`config.mk`:
```
export PLATFORM = asap7
export DESIGN_NAME = param_pack_stage_flat
export DESIGN_NICKNAME = d
export VERILOG_FILES = /design/src/rtl/param_pack_stage_if.sv /design/src/rtl/param_pack_stage.sv /design/src/flat_wrapper.sv
export SDC_FILE = /design/constraint.sdc
export NUM_CORES = 1
export LEC_CHECK = 0
export BUFFER_PORTS_ARGS = -buffer_cell BUFx2_ASAP7_75t_R
export CAP_MARGIN = 25
export CORE_ASPECT_RATIO = 0.7
export CORE_UTILIZATION = 61
export CORNER = TC
export CTS_CLUSTER_DIAMETER = 8
export DETAILED_ROUTE_END_ITERATION = 10
export GPL_TIMING_DRIVEN = 0
export PLACE_DENSITY = 0.82
export SETUP_SLACK_MARGIN = 2.0
export SYNTH_ARGS = -nofsm -noshare
export SYNTH_HDL_FRONTEND = slang
export SYNTH_SLANG_ARGS = --single-unit
export TNS_END_PERCENT = 1
```
`constraint.sdc`:
```
# times in ps, capacitances in fF
create_clock -name clk -period 680 [get_ports clk]
set_clock_uncertainty 20 [all_clocks]
set_input_delay 68 -clock clk [delete_from_list [all_inputs] [get_ports clk]]
set_output_delay 68 -clock clk [all_outputs]
set_load 0.5 [all_outputs]
```
`src/rtl/param_pack_stage_if.sv`:
```
// Purpose: narrow-beat in / wide-word out stream bundle for param_pack_stage.
// Latency: none, wires only.
// Backpressure: in_ready/out_ready per direction; master drives beats and accepts words.
// Ports: in_valid/in_ready/in_data/in_last (beat side), out_valid/out_ready/out_data/
//        out_lanes/out_last (word side). slave is the packer's view, master the peer's.
interface param_pack_stage_if #(
  parameter int W     = 4,
  parameter int RATIO = 2
);
  localparam int OW = W * RATIO;
  localparam int CW = $clog2(RATIO + 1);

  logic          in_valid;
  logic          in_ready;
  logic [W-1:0]  in_data;
  logic          in_last;
  logic          out_valid;
  logic          out_ready;
  logic [OW-1:0] out_data;
  logic [CW-1:0] out_lanes;
  logic          out_last;

  modport master (
    output in_valid, in_data, in_last, out_ready,
    input  in_ready, out_valid, out_data, out_lanes, out_last
  );

  modport slave (
    input  in_valid, in_data, in_last, out_ready,
    output in_ready, out_valid, out_data, out_lanes, out_last
  );
endinterface

```
`src/rtl/param_pack_stage.sv`:
```
// Purpose: gearbox packing RATIO W-bit beats into one OW-bit word, buffered in a 2-entry FIFO.
// Latency: completing beat accepted at edge N shows up as out_valid after edge N.
// Backpressure: in_ready = FIFO not full (registered state only); out side is valid/ready.
// Ports: clk, rst_n (async active-low); bus (slave modport of param_pack_stage_if) carries
//        the beat input handshake and the packed word output handshake.

// Two-entry FIFO with 1-bit pointers. Push is ignored when full, pop when empty.
module pp_fifo2 #(
  parameter int DW = 8
) (
  input  logic          clk,
  input  logic          rst_n,
  input  logic          push,
  input  logic [DW-1:0] push_dat,
  input  logic          pop,
  output logic [DW-1:0] head_dat,
  output logic [1:0]    count
);
  logic [DW-1:0] mem_q [2];
  logic [DW-1:0] mem_d [2];
  logic          wr_ptr_q, wr_ptr_d;
  logic          rd_ptr_q, rd_ptr_d;
  logic [1:0]    cnt_q, cnt_d;
  logic          push_en, pop_en;

  assign pop_en  = pop && (cnt_q != 2'd0);
  // A push while full would land on the slot being read; the caller's in_ready prevents it.
  assign push_en = push && (cnt_q != 2'd2);

  always_comb begin
    mem_d[0] = mem_q[0];
    mem_d[1] = mem_q[1];
    wr_ptr_d = wr_ptr_q;
    rd_ptr_d = rd_ptr_q;
    cnt_d    = cnt_q;
    if (push_en) begin
      mem_d[wr_ptr_q] = push_dat;
      wr_ptr_d        = ~wr_ptr_q;
    end
    if (pop_en) begin
      rd_ptr_d = ~rd_ptr_q;
    end
    case ({push_en, pop_en})
      2'b10:   cnt_d = cnt_q + 2'd1;
      2'b01:   cnt_d = cnt_q - 2'd1;
      default: cnt_d = cnt_q;
    endcase
  end

  always_ff @(posedge clk or negedge rst_n) begin
    if (!rst_n) begin
      mem_q[0] <= '0;
      mem_q[1] <= '0;
      wr_ptr_q <= 1'b0;
      rd_ptr_q <= 1'b0;
      cnt_q    <= 2'd0;
    end else begin
      mem_q[0] <= mem_d[0];
      mem_q[1] <= mem_d[1];
      wr_ptr_q <= wr_ptr_d;
      rd_ptr_q <= rd_ptr_d;
      cnt_q    <= cnt_d;
    end
  end

  assign head_dat = mem_q[rd_ptr_q];
  assign count    = cnt_q;
endmodule

module param_pack_stage #(
  parameter int W     = 4,
  parameter int RATIO = 2
) (
  input  logic                clk,
  input  logic                rst_n,
  param_pack_stage_if.slave   bus
);
  localparam int OW = W * RATIO;
  localparam int CW = $clog2(RATIO + 1);
  localparam int EW = 1 + CW + OW;

  typedef struct packed {
    logic          last;
    logic [CW-1:0] lanes;
    logic [OW-1:0] data;
  } entry_t;

  logic [OW-1:0] acc_q, acc_d;
  logic [CW-1:0] acc_cnt_q, acc_cnt_d;
  // Holds in_ready low while in reset and releases it one edge after rst_n rises.
  logic          live_q, live_d;

  logic [OW-1:0] acc_merged;
  logic          in_ready_int;
  logic          accept;
  logic          complete;
  logic          pop;
  logic [1:0]    fifo_cnt;
  entry_t        push_ent;
  entry_t        head_ent;
  logic [EW-1:0] head_bits;

  assign in_ready_int = live_q && (fifo_cnt != 2'd2);
  assign accept       = bus.in_valid && in_ready_int;
  assign complete     = accept && ((acc_cnt_q == CW'(RATIO - 1)) || bus.in_last);
  assign pop          = (fifo_cnt != 2'd0) && bus.out_ready;

  always_comb begin
    acc_merged = acc_q;
    acc_merged[int'(acc_cnt_q) * W +: W] = bus.in_data;
  end

  always_comb begin
    live_d    = 1'b1;
    acc_d     = acc_q;
    acc_cnt_d = acc_cnt_q;
    if (accept) begin
      if (complete) begin
        acc_d     = '0;
        acc_cnt_d = '0;
      end else begin
        acc_d     = acc_merged;
        acc_cnt_d = acc_cnt_q + CW'(1);
      end
    end
  end

  always_comb begin
    push_ent.last  = bus.in_last;
    // acc_cnt_q + 1 never exceeds RATIO, so CW bits always hold it.
    push_ent.lanes = acc_cnt_q + CW'(1);
    push_ent.data  = acc_merged;
  end

  always_ff @(posedge clk or negedge rst_n) begin
    if (!rst_n) begin
      acc_q     <= '0;
      acc_cnt_q <= '0;
      live_q    <= 1'b0;
    end else begin
      acc_q     <= acc_d;
      acc_cnt_q <= acc_cnt_d;
      live_q    <= live_d;
    end
  end

  pp_fifo2 #(.DW(EW)) u_fifo (
    .clk      (clk),
    .rst_n    (rst_n),
    .push     (complete),
    .push_dat (push_ent),
    .pop      (pop),
    .head_dat (head_bits),
    .count    (fifo_cnt)
  );

  assign head_ent      = head_bits;
  assign bus.in_ready  = in_ready_int;
  assign bus.out_valid = (fifo_cnt != 2'd0);
  assign bus.out_data  = head_ent.data;
  assign bus.out_lanes = head_ent.lanes;
  assign bus.out_last  = head_ent.last;
endmodule

```
`src/flat_wrapper.sv`:
```
// flat-port wrapper written by rule: the top's interface ports become plain ports
module param_pack_stage_flat 
#(
  parameter int W     = 4,
  parameter int RATIO = 2
)
  (clk, rst_n, bus_in_valid, bus_in_data, bus_in_last, bus_out_ready, bus_in_ready, bus_out_valid, bus_out_data, bus_out_lanes, bus_out_last);
  param_pack_stage_if #(.W(W), .RATIO(RATIO)) bus_i ();
  input  logic clk;
  input  logic rst_n;
  input wire logic [$bits(bus_i.in_valid)-1:0] bus_in_valid;
  input wire logic [$bits(bus_i.in_data)-1:0] bus_in_data;
  input wire logic [$bits(bus_i.in_last)-1:0] bus_in_last;
  input wire logic [$bits(bus_i.out_ready)-1:0] bus_out_ready;
  output wire logic [$bits(bus_i.in_ready)-1:0] bus_in_ready;
  output wire logic [$bits(bus_i.out_valid)-1:0] bus_out_valid;
  output wire logic [$bits(bus_i.out_data)-1:0] bus_out_data;
  output wire logic [$bits(bus_i.out_lanes)-1:0] bus_out_lanes;
  output wire logic [$bits(bus_i.out_last)-1:0] bus_out_last;
  assign bus_i.in_valid = bus_in_valid;
  assign bus_i.in_data = bus_in_data;
  assign bus_i.in_last = bus_in_last;
  assign bus_i.out_ready = bus_out_ready;
  assign bus_in_ready = bus_i.in_ready;
  assign bus_out_valid = bus_i.out_valid;
  assign bus_out_data = bus_i.out_data;
  assign bus_out_lanes = bus_i.out_lanes;
  assign bus_out_last = bus_i.out_last;
  param_pack_stage #(.W(W), .RATIO(RATIO)) u_core (.clk(clk), .rst_n(rst_n), .bus(bus_i));
endmodule
```
* Word-level counts from Yosys, hierarchy flattened *
Cells that the tools add are included.

word-level totals
  register bits = 37
  latch bits = 0
  memory bits (writable) = 0
  memory bits (read-only) = 0
  memories kept = 0

operators by class
  add/sub/neg operators = 4
  multiply operators = 0
  divide/modulo/power cells = 0
  magnitude comparators = 3
  equal/unequal tests = 4
  shift operators = 2
  muxes and demuxes = 10
  bitwise operators = 4
  reduce and logical (&&, ||, !) cells = 10

operators with widths
  cell                    number
  $mux 11                 4
  $neg 4->33              1
  $shift 4x33->8 const A  1
  $shiftx 4x33->8         1
  $bwmux 22               1
  $demux 11 s1            1
  $bwmux 8                1
  $mux 8                  1
  $logic_and 1x1->1       7
  $add 2x1->2 const B     2
  $eq 2x1->1 const B      2
  $ge 2x2->1 const B      2
  $not 1->2               2
  $pmux 2 s2              1
  $reduce_bool 2->1       2
  $eq 2x2->1 const B      1
  $lt 2x1->1 const B      1
  $mux 2                  1
  $ne 2x2->1 const B      1
  $not 1->1               2
  $sub 2x1->2 const B     1
  $logic_or 1x1->1        1

* Depth between registers and ports, before layout *
Gate-level depths: netlist (run 1).

  depth after elaboration = 7
  depth in mapped cells = 6
  depth with buffers taken out = 4

* Cells and area by module *
A second synthesis (run 1) with hierarchy kept.

unflattened totals
  cells, all modules = 193
  area, all modules = 28.300 um^2

by module, submodules not included
  module            times used  cells each  area each (um^2)
  pp_fifo2          1           130         19.479
  param_pack_stage  1           63          8.821

* Worst setup path after synthesis (run 1) *
OpenSTA, ideal clock, no wires.

  path kind = reg-to-reg
  start = reg u_core.u_fifo.cnt_q[0] (netlist: u_core.u_fifo.count[0])
  end = reg u_core.acc_q[0]
  setup time = 28.2 ps
  arrival = 198.9 ps
  data required time = 631.8 ps
  path slack = 432.9 ps
  stages on the path, launching flop included = 7
  buffers on the path = 2
  period minus slack after synthesis = 247.1 ps
  path through = DFFASRHQNx1 > INVx2 > OA211x2 > BUFx6f > BUFx6f > NAND2x2 > OAI22x1

between the ends
  longest elaborated chain between the ends = 5

ends and longest elaborated chain
  element                 RTL line                 source
  start, declared         param_pack_stage.sv:23   logic [1:0] cnt_q, cnt_d;
  start signal, assigned  param_pack_stage.sv:62   cnt_q <= cnt_d;
  $ne 2x2->1 (*)          param_pack_stage.sv:103  assign in_ready_int = live_q && (fifo_cnt != 2'd2);
  $logic_and 1x1->1 (*)   param_pack_stage.sv:103
  $logic_and 1x1->1 (*)   param_pack_stage.sv:104  assign accept = bus.in_valid && in_ready_int;
  $logic_and 1x1->1       param_pack_stage.sv:105  assign complete = accept && ((acc_cnt_q == CW'(RATIO - 1)) || bus.in_last);
  $mux 8                  param_pack_stage.sv:118  if (complete) begin
  end signal, assigned    param_pack_stage.sv:137  acc_q <= '0;
  end signal, assigned    param_pack_stage.sv:141  acc_q <= acc_d;
  end, declared           param_pack_stage.sv:88   logic [OW-1:0] acc_q, acc_d;

Every way passes the cells marked *; elsewhere a longest branch is shown, timed or not.
A chain may end at the register's enable or synchronous reset.

* Worst setup path after layout (run 1) *
  start = reg u_core.u_fifo.rd_ptr_q
  end = out bus_out_data[3]

between the ends
  longest elaborated chain between the ends = 4

ends and longest elaborated chain
  element                                      RTL line                source
  start, declared                              param_pack_stage.sv:22  logic rd_ptr_q, rd_ptr_d;
  start signal, assigned                       param_pack_stage.sv:61  rd_ptr_q <= rd_ptr_d;
  $not 1->2 (implied by the code)              param_pack_stage.sv:66  assign head_dat = mem_q[rd_ptr_q];
  $mux 11 (implied by the code) (3 in series)  param_pack_stage.sv:66
  end, declared                                flat_wrapper.sv:17      output wire logic [$bits(bus_i.out_data)-1:0] bus_out_data;

No other way between the ends. The select of a mux whose other input is x is not followed.

==> results of run 1 <==
## per-layer routing
metal	routed length [um]	GRT usage (%)	up-vias
M7	0	0	-
M6	0	0	0
M5	12	2.48	0
M4	58	2.60	19
M3	233	15.4	127
M2	208	20.8	1149
M1	-	-	780
## Yosys cell counts (all sizes together)
library cell	count	area [um2]
XNOR2	3	0.481
OA21	16	1.63
AO32	1	0.117
TIEHI	1	0.0437
AND2	3	0.321
AND3	6	0.525
NAND2	15	1.37
AND5	8	0.933
AO211	1	0.233
OAI22	4	0.583
AO221	1	0.146
DFFASRHQN	37	14.0
INV	24	1.08
NOR2	7	0.612
AO21	12	1.06
OR3	7	0.612
OA211	2	0.233
AND4	10	1.02
OR5	3	0.350
OR2	1	0.0875
BUF	15	1.50
AOI21	18	2.10
OAI21	3	0.350
## power groups by stage
stage	combinational (mW)	clock [mW]	sequential (mW)
after floorplan	0.0815	0	0.110
after global placement	0.106	0	0.112
after detailed placement	0.107	0	0.113
after CTS	0.108	0.0417	0.110
after global routing	0.113	0.0437	0.112
final	0.107	0.0416	0.110
## logic make-up after synthesis
family,share of synthesized area (%)
and+or+nand+nor,19.8
buffers and inverters,8.77
AOI/OAI and AO/OA,22.0
xor gates and xnor gates,1.64
other,0.149
DFF,47.7
## cell type report
type	instances	area (um2)	share of cell area [%]
Buffer	15	1.50	4.34
Clock buffer	7	0.744	2.15
Clock inverter	1	0.102	0.295
Inverter	24	1.08	3.11
Multi-Input combinational cell	121	12.8	36.9
Sequential cell	37	14.0	40.5
Tap cell	42	1.22	3.54
Tie cell	38	1.66	4.80
Timing Repair Buffer	21	1.53	4.42
## sequential cells by signal, indices dropped and copies added, names as in the netlist
name	cells
u_core.acc_cnt_q	2
u_core.acc_q	8
u_core.live_q	1
u_core.u_fifo.count	2
u_core.u_fifo.mem_q	22
u_core.u_fifo.rd_ptr_q	1
u_core.u_fifo.wr_ptr_q	1
## final timing paths
kind,end,slack [ps],from
max reg2reg,u_core.acc_q[1],411,u_core.u_fifo.count[0]
max,bus_out_data[3],346,u_core.u_fifo.rd_ptr_q
max in group asynchronous,u_core.live_q,588,rst_n
min,u_core.u_fifo.mem_q[9],16,rst_n
min in group clk,u_core.acc_cnt_q[0],25,bus_in_last
min reg2reg,u_core.acc_q[1],34,u_core.acc_q[1]
## per-stage QoR
step / worst slack, ps / total power [mW]
detailed placement: 411 / 0.220
floorplan: 433 / 0.191
global route: 333 / 0.268
finish: 346 / 0.259
CTS: 345 / 0.260
global placement: 413 / 0.218
## cells in the final DEF (no fill, tap or decap), types with 2 or more instances in the layout
cell type     n
INVx1        22
BUFx3         2
INVx2         2
NAND2x1      14
TIEHIx1      38
OA21x2       16
AND3x1        6
OA211x2       2
OAI21x1       3
BUFx6f        2
OR5x1         3
AND5x1        8
XNOR2x2       3
DFFASRHQNx1  37
OR3x1         7
AO21x1       11
AND4x1       10
OAI22x1       4
AOI21x1      18
BUFx2        35
NOR2x1        7
AND2x2        2
==> impl_metrics.csv, run 1 <==
group,metric,value,unit
route,num_vias,2075,
clock_network,clockBufferDepth,2,
critical_path,critPathSlowestCell,"DFFASRHQNx1",
cells_and_area,final_core_util,73.9,%
floorplan,die_w,10.3,um
route,via_per_inst,6.78,
timing,post-route-min-period,334,ps
status,status,"completed",
hold_path,hold_class,"input port to async pin",
clock_network,postCtsHoldBufs,0,
route,drt-total-wl,513,um
clock_network,ctsResizeCount,0,
critical_path,r2r_cells,6,
timing,timing.fmax,2990,MHz
logic_synthesis,yosysSeqAreaShare,47.7,%
route,wire_per_inst,1.68,um
timing,tns,0,ps
placement,io_buffers,21,
power_and_ir_drop,p_int,0.166,mW
route,drt_iter0_markers,40,
cells_and_area,fin_nets,272,
floorplan,coreArea,46.8,um2
critical_path,cp-end-kind,"output port",
clock_network,clkLatencyLatePin,54,ps
clock_network,clockRootBuffer,"BUFx2",
critical_path,cpPeakStageDelay,61,ps
logic_synthesis,syn_area,29.4,um2
route,drc,0,
logic_synthesis,synth_cells,198,
floorplan,boundaryPins,22,
power_and_ir_drop,p_seq_share,42.7,%
global_route,grt_max_degree,38,
route,dr.pass1.iters,3,
placement,dp.cells,298,
floorplan,dieArea,80.4,um2
placement,dpl.hpwl,395,um
clock_network,cts_tree,"done",
cells_and_area,stdcell_area,34.6,um2
critical_path,worstSetupPathType,"register to output port",
timing,rsz0062_at_grt,"no",
cells_and_area,layout-drive-gt1-share,28.0,%
clock_network,cts_num_sinks,37,
flow_run,maxCapViolCount,0,
timing,hold_slack,16.2,ps
power_and_ir_drop,comb_power_share,41.2,%
timing,drv_slew,0,
placement,globalplace.congestion,0.529,
logic_synthesis,synthDistinctLibCells,31,
logic_synthesis,synth-seq-cells,37,
critical_path,critPathArrivalTime,246,ps
power_and_ir_drop,p_clk_share,16.1,%
route,postRouteAntennaNets,0,
timing,setup_viol,0,
clock_network,cts_setup_buffers,0,
clock_network,clk_pin_slew,36,ps
power_and_ir_drop,p_sw,0.0924,mW
global_route,grt_pass1_vias,1806,
critical_path,crit_top_cell,"BUFx2",
critical_path,cp_max_fo,10,
power_and_ir_drop,p_leak,22.3,nW
global_route,grt_usage,8.37,%
global_route,grt_pass1_wl,862,um
power_and_ir_drop,power_density,7470,nW/um2
timing,slew-limit-headroom,49.8,%
floorplan,rows,21,
timing,worst_pin_slew,161,ps
cells_and_area,area_growth,17.7,%
cells_and_area,nFillCells,276,
timing,finalCritPeriodShare,49.1,%
critical_path,cp_top_family,"buffers and inverters",
critical_path,crit_chain,"BUFx2 > BUFx2 > NAND2x1 > OA21x2 > BUFx2",
critical_path,cp.depth,5,
cells_and_area,fin_cells,306,
clock_network,htreeDepth,2,
critical_path,cp.required,592,ps
logic_synthesis,yosysWarningCount,1,
placement,placed_cell_area,33.8,um2
floorplan,die_y,7.81,um
power_and_ir_drop,p_sw_share,35.7,%
clock_network,numCtsBuffers,5,
global_route,grt-ovfl-total,0,
cells_and_area,num_antenna_cells,0,
logic_synthesis,syn_avg_cell_area,0.149,um2
critical_path,crit_buf_inv,3,
floorplan,start_util,62.8,%
timing,finalHoldViolations,0,
critical_path,worst_setup_path_start_kind,"register",
power_and_ir_drop,max-vdd-ir-drop,0.00279,V
Power figures use the tool's default switching activity.
==> inputs of run 2 (changes only) <==
CORE_UTILIZATION = 53   (was 61)
PLACE_DENSITY = 0.76   (was 0.82)
clock period = 300 ps   (was 680 ps; I/O delays follow)
==> run 2 against run 1 <==
- combinational power up 130%
- count of clock-buffer cells in the layout up 1
- utilization down 6.7 points
- die area up 12%
- first-iteration DRC count up 110%
- final area up 2.2%
- critical path type unchanged
==> impl_metrics.csv, run 2 (synthesis results as in run 1) <==
group,metric,value,unit
timing,worst_pin_slew,136,ps
timing,rsz0062_at_grt,"no",
route,postRouteAntennaNets,0,
flow_run,maxCapViolCount,0,
hold_path,hold_class,"input port to register",
route,drt_iter0_markers,83,
floorplan,die_w,10.9,um
timing,post-route-min-period,281,ps
critical_path,cp.required,250,ps
timing,finalHoldViolations,0,
timing,slew-limit-headroom,57.5,%
route,drt-total-wl,534,um
floorplan,rows,22,
route,drc,0,
cells_and_area,layout_commonest_cell,"BUFx2",
placement,placed_cell_area,33.9,um2
clock_network,clk_pin_slew,35,ps
cells_and_area,area_growth,20.3,%
floorplan,coreArea,52.6,um2
timing,setup_viol,0,
global_route,grt_pass1_vias,1918,
cells_and_area,fin_cells,317,
power_and_ir_drop,power_density,16700,nW/um2
placement,globalplace.congestion,0.491,
clock_network,clockRootBuffer,"BUFx2",
floorplan,die_y,8.23,um
cells_and_area,stdcell_area,35.4,um2
clock_network,clockBufferDepth,2,
critical_path,worstSetupPathType,"register to output port",
floorplan,dieArea,89.8,um2
global_route,grt_usage,7.98,%
placement,place_ws,38.4,ps
global_route,grt_max_degree,31,
cells_and_area,final_cell_mix,"44 x BUFx2, 38 x TIEHIx1, 37 x DFFASRHQNx1",
critical_path,cp-end-kind,"output port",
route,wire_per_inst,1.68,um
critical_path,worst_setup_path_start_kind,"register",
timing,worst_slack,19.2,ps
global_route,grt-ovfl-total,0,
timing,hold_slack,4.51,ps
cells_and_area,final_core_util,67.3,%
floorplan,start_util,55.9,%
critical_path,r2r_cells,6,
clock_network,htreeDepth,2,
placement,dp.cells,300,
timing,timing.fmax,3560,MHz
route,via_per_inst,6.52,
placement,dpl.hpwl,403,um
critical_path,cp_max_fo,10,
clock_network,cts_tree,"done",
power_and_ir_drop,max-vdd-ir-drop,0.00650,V
critical_path,critPathArrivalTime,231,ps
clock_network,cts_num_sinks,37,
clock_network,cts_setup_buffers,0,
cells_and_area,top_register,"u_core.u_fifo.mem_q",
cells_and_area,fin_nets,281,
global_route,grt_pass1_wl,921,um
timing,drv_slew,0,
clock_network,numCtsBuffers,5,
cells_and_area,largest_reg_flops,22,
power_and_ir_drop,p_leak,23.0,nW
placement,io_buffers,21,
route,num_vias,2067,
cells_and_area,layout-drive-gt1-share,30.4,%
route,dr.pass1.iters,3,
power_and_ir_drop,p_total,0.591,mW
cells_and_area,num_antenna_cells,0,
hold_path,hold_path_depth,3,
timing,tns,0,ps
status,status,"completed",
clock_network,clkLatencyLatePin,53,ps
timing,finalCritPeriodShare,93.6,%
cells_and_area,reg_top3,"u_core.u_fifo.mem_q: 22 flops, u_core.acc_q: 8 flops",
floorplan,boundaryPins,22,
[run 2: cell count changes in the layout (fill, tap and decap cells not counted), sizes merged]
cell,change
BUF,+10
INV,-1
[run 2: cell type report]
class / instances / area (um2)
Fill cell: 274 / 17.2
Sequential cell: 37 / 14.0
Buffer: 15 / 1.55
Multi-Input combinational cell: 121 / 12.8
Tie cell: 38 / 1.66
Inverter: 24 / 1.08
Timing Repair Buffer: 30 / 2.19
Tap cell: 44 / 1.28
Clock buffer: 8 / 0.846
[run 2: per-layer routing]
layer / vias up / share of wire [%] / wire (um) / track usage (%)
M1: 798 / - / - / -
M2: 1117 / 41 / 220 / 20.0
M7: - / 0 / 0 / 0
M6: 0 / 0 / 0 / 0
M3: 134 / 44 / 236 / 14.2
M4: 18 / 12 / 63 / 2.69
M5: 0 / 2.6 / 14 / 2.49
[run 2: power breakdown]
group	total (mW)	internal, mW	switching, mW
Sequential	0.250	0.206	0.0438
Clock	0.0944	0.0480	0.0464
Combinational	0.247	0.130	0.116
Total	0.591	0.384	0.207
[run 2: repair_timing]
item,in CTS,in global routing
setup endpoints to repair,0,9
endpoints found under the hold margin,47,0
resized for setup,0,2
hold buffers,9,0
[run 2: path summary, 6_finish.rpt]
| path | slack [ps] | end | from |
|---|---|---|---|
| worst max register to register | 30 | u_core.acc_q[2] | u_core.u_fifo.count[0] |
| max in group asynchronous | 175 | u_core.acc_q[2] | rst_n |
| worst max-delay path | 19 | bus_out_data[1] | u_core.u_fifo.rd_ptr_q |
| min in group asynchronous | 5 | u_core.u_fifo.count[0] | rst_n |
| worst min-delay path | 5 | u_core.u_fifo.count[0] | bus_in_valid |
| worst min register to register | 35 | u_core.acc_q[1] | u_core.acc_q[1] |
[run 2: critical path, stage by stage, from the launching register on]
cell and delay (ps):
DFFASRHQNx1 60, BUFx2 30, BUFx4f 31, NAND2x1 15, OA21x2 23, BUFx2 17
==> inputs of run 3 (changes only) <==
ABC_AREA = 1   (was default)
==> run 3 against run 2 <==
- non-clock buffer count is 6 lower
- die area up 0.71%
- final area rose by 0.78%
- hold slack lost 1.2 ps
- via count is 8.0% lower
- sequential power decreased by 5%
- worst setup slack got worse by 6.1 ps
- total power increased by 5.2%
- clock power increased by 1%
- critical path type is now register to register
==> impl_metrics.csv, run 3 <==
group,metric,value,unit
logic_synthesis,yosysWarningCount,1,
floorplan,die_y,8.26,um
floorplan,die_w,10.9,um
cells_and_area,top_register,"u_core.u_fifo.mem_q",
power_and_ir_drop,max-vdd-ir-drop,0.00716,V
logic_synthesis,ys_top_cells_by_area,"DFFASRHQNx1 47%, NAND2x1 9.1%, OAI21x1 6.3%, AO21x1 5.9%, NOR2x1 5.3%",
global_route,grt_max_degree,22,
route,via_per_inst,5.96,
clock_network,clk_pin_slew,35,ps
logic_synthesis,synth_cells,200,
floorplan,rows,22,
logic_synthesis,synth_common_cells,"37 x DFFASRHQNx1, 31 x NAND2x1, 22 x INVx1, 20 x AO21x1, 18 x NOR2x1",
clock_network,clockRootBuffer,"BUFx2",
placement,globalplace.congestion,0.505,
route,drc,0,
cells_and_area,fin_nets,283,
timing,slew-limit-headroom,70.8,%
clock_network,clockBufferDepth,2,
logic_synthesis,synth-seq-cells,37,
logic_synthesis,yosysSeqAreaShare,47.2,%
flow_run,maxCapViolCount,0,
power_and_ir_drop,p_leak,22.2,nW
global_route,m3_usage,13.4,%
timing,timing.fmax,3490,MHz
cells_and_area,largest_reg_flops,22,
power_and_ir_drop,power_density,17400,nW/um2
logic_synthesis,syn_area,29.7,um2
global_route,grt_pass1_vias,1798,
cells_and_area,layout-drive-gt1-share,24.7,%
timing,worst_pin_slew,93.6,ps
critical_path,critPathArrivalTime,303,ps
timing,drv_slew,0,
global_route,grtUsagem4,2.16,%
logic_synthesis,ys.flop_type,"DFFASRHQNx1",
critical_path,r2r_cells,7,
placement,place_ws,17.0,ps
floorplan,dieArea,90.4,um2
cells_and_area,area_growth,20.2,%
global_route,m2_usage,17.4,%
logic_synthesis,synthDistinctLibCells,25,
clock_network,cts_num_sinks,37,
floorplan,coreArea,52.9,um2
floorplan,start_util,56.1,%
route,postRouteAntennaNets,0,
route,dr.pass1.iters,2,
cells_and_area,num_antenna_cells,0,
critical_path,cp.required,316,ps
critical_path,worst_setup_path_start_kind,"register",
hold_path,hold_path_depth,5,
status,status,"completed",
route,drt_iter0_markers,33,
timing,worst_slack,13.1,ps
clock_network,numCtsBuffers,5,
global_route,grt-ovfl-total,0,
timing,post-route-min-period,287,ps
global_route,busiest_layer,"M2",
hold_path,hold_class,"input port to register",
placement,dpl.hpwl,370,um
clock_network,htreeDepth,2,
floorplan,boundaryPins,22,
cells_and_area,layout_commonest_cell,"BUFx2",
logic_synthesis,syn_avg_cell_area,0.148,um2
logic_synthesis,synthMostInstantiatedCell,"DFFASRHQNx1",
route,num_vias,1902,
clock_network,cts_tree,"done",
critical_path,cp_max_fo,5,
critical_path,cp-end-kind,"register",
timing,finalHoldViolations,0,
route,drt-total-wl,492,um
logic_synthesis,synth_top_area_share,47.2,%
clock_network,cts_setup_buffers,0,
clock_network,clkLatencyLatePin,52,ps
timing,tns,0,ps
logic_synthesis,synthArstFlopShare,100,%
timing,rsz0062_at_grt,"yes",
cells_and_area,final_cell_mix,"39 x BUFx2, 38 x TIEHIx1, 37 x DFFASRHQNx1",
timing,setup_viol,0,
global_route,grt_pass1_wl,818,um
placement,io_buffers,21,
route,wire_per_inst,1.54,um
logic_synthesis,yosysTopAreaCell,"DFFASRHQNx1",
critical_path,worstSetupPathType,"register to register",
global_route,grt_usage,7.13,%
timing,finalCritPeriodShare,95.6,%
cells_and_area,reg_top3,"u_core.u_fifo.mem_q: 22 flops, u_core.acc_q: 8 flops",
==> run 3: cell count changes in the layout (fill, tap and decap cells not counted), sizes merged, moves of 9 or more <==
cell,before,now
AND4,10,0
NAND2,15,33
AOI21,18,7
NOR2,7,20
OAI21,3,16
NAND3,0,9
OA21,16,3
==> run 3: metal layers <==
layer | part of all wire (%) | routed length (um)
M3 | 48 | 237
M2 | 40 | 198
M6 | 0 | 0
M4 | 8.7 | 43
M7 | 0 | 0
M5 | 2.8 | 14
==> run 3: layout make-up <==
cell class / count / area, um2
Fill cell: 309 / 17.2
Sequential cell: 37 / 14.0
Multi-Input combinational cell: 129 / 13.7
Timing Repair Buffer: 30 / 2.19
Tie cell: 38 / 1.66
Tap cell: 44 / 1.28
Inverter: 24 / 1.08
Buffer: 9 / 0.919
Clock buffer: 8 / 0.846
==> run 3: cell families (layout without fill, tap and decap cells) <==
logic type	after synthesis	count (layout)	share of synthesized area, %
and+or+nand+nor	74	74	25.5
AOI/OAI and AO/OA	51	51	18.4
other	1	38	0.147
xor gates and xnor gates	4	4	2.16
DFF	37	37	47.2
buffers and inverters	33	71	6.53
==> run 3: repair_timing <==
action | CTS | global route
endpoints found under the setup margin | 3 | 5
resized for setup | 1 | 2
hold buffers | 9 | 0
pin swaps | 0 | 0
cloned | 0 | 0
hold endpoints to repair | 43 | 0
==> run 3: critical path, cell delays in order (launching register included) <==
cell	delay [ps]
DFFASRHQNx1	83
INVx2	20
AOI21x1	26
NAND2x2	31
NOR2x2	20
NAND2x1	37
NAND2x1	18
NAND2x1	13
==> run 3: path summary, 6_finish.rpt <==
path,end,slack [ps],from
worst max-delay path,u_core.u_fifo.mem_q[19],13,u_core.u_fifo.count[1]
worst min-delay path,u_core.u_fifo.mem_q[16],3,bus_in_data[1]
worst max register to register,u_core.u_fifo.mem_q[19],13,u_core.u_fifo.count[1]
worst min register to register,u_core.u_fifo.mem_q[21],34,u_core.u_fifo.mem_q[21]
max in group asynchronous,u_core.u_fifo.mem_q[2],161,rst_n
min in group asynchronous,u_core.u_fifo.mem_q[21],6,rst_n
==> run 3: through the flow <==
step / hold WS (ps) / total power [mW] / instance area (um2) / instances / utilization [%]
3_3_place_gp: 35.8 / 0.524 / 34.1 / 302 / 64.5
2_1_floorplan: -11.2 / 0.460 / 31.3 / 237 / -
5_1_grt: 1.52 / 0.645 / 35.7 / 319 / 67.4
6_report: 3.31 / 0.621 / 35.7 / 319 / 67.4
3_5_place_dp: 36.3 / 0.528 / 34.1 / 302 / 64.5
4_1_cts: 3.08 / 0.623 / 35.6 / 319 / 67.3
==> run 3: power by group <==
part           switching (mW)  total, mW  internal (mW)
registers              0.0374      0.238          0.200
logic                   0.156      0.288          0.132
clock network          0.0473     0.0953         0.0480
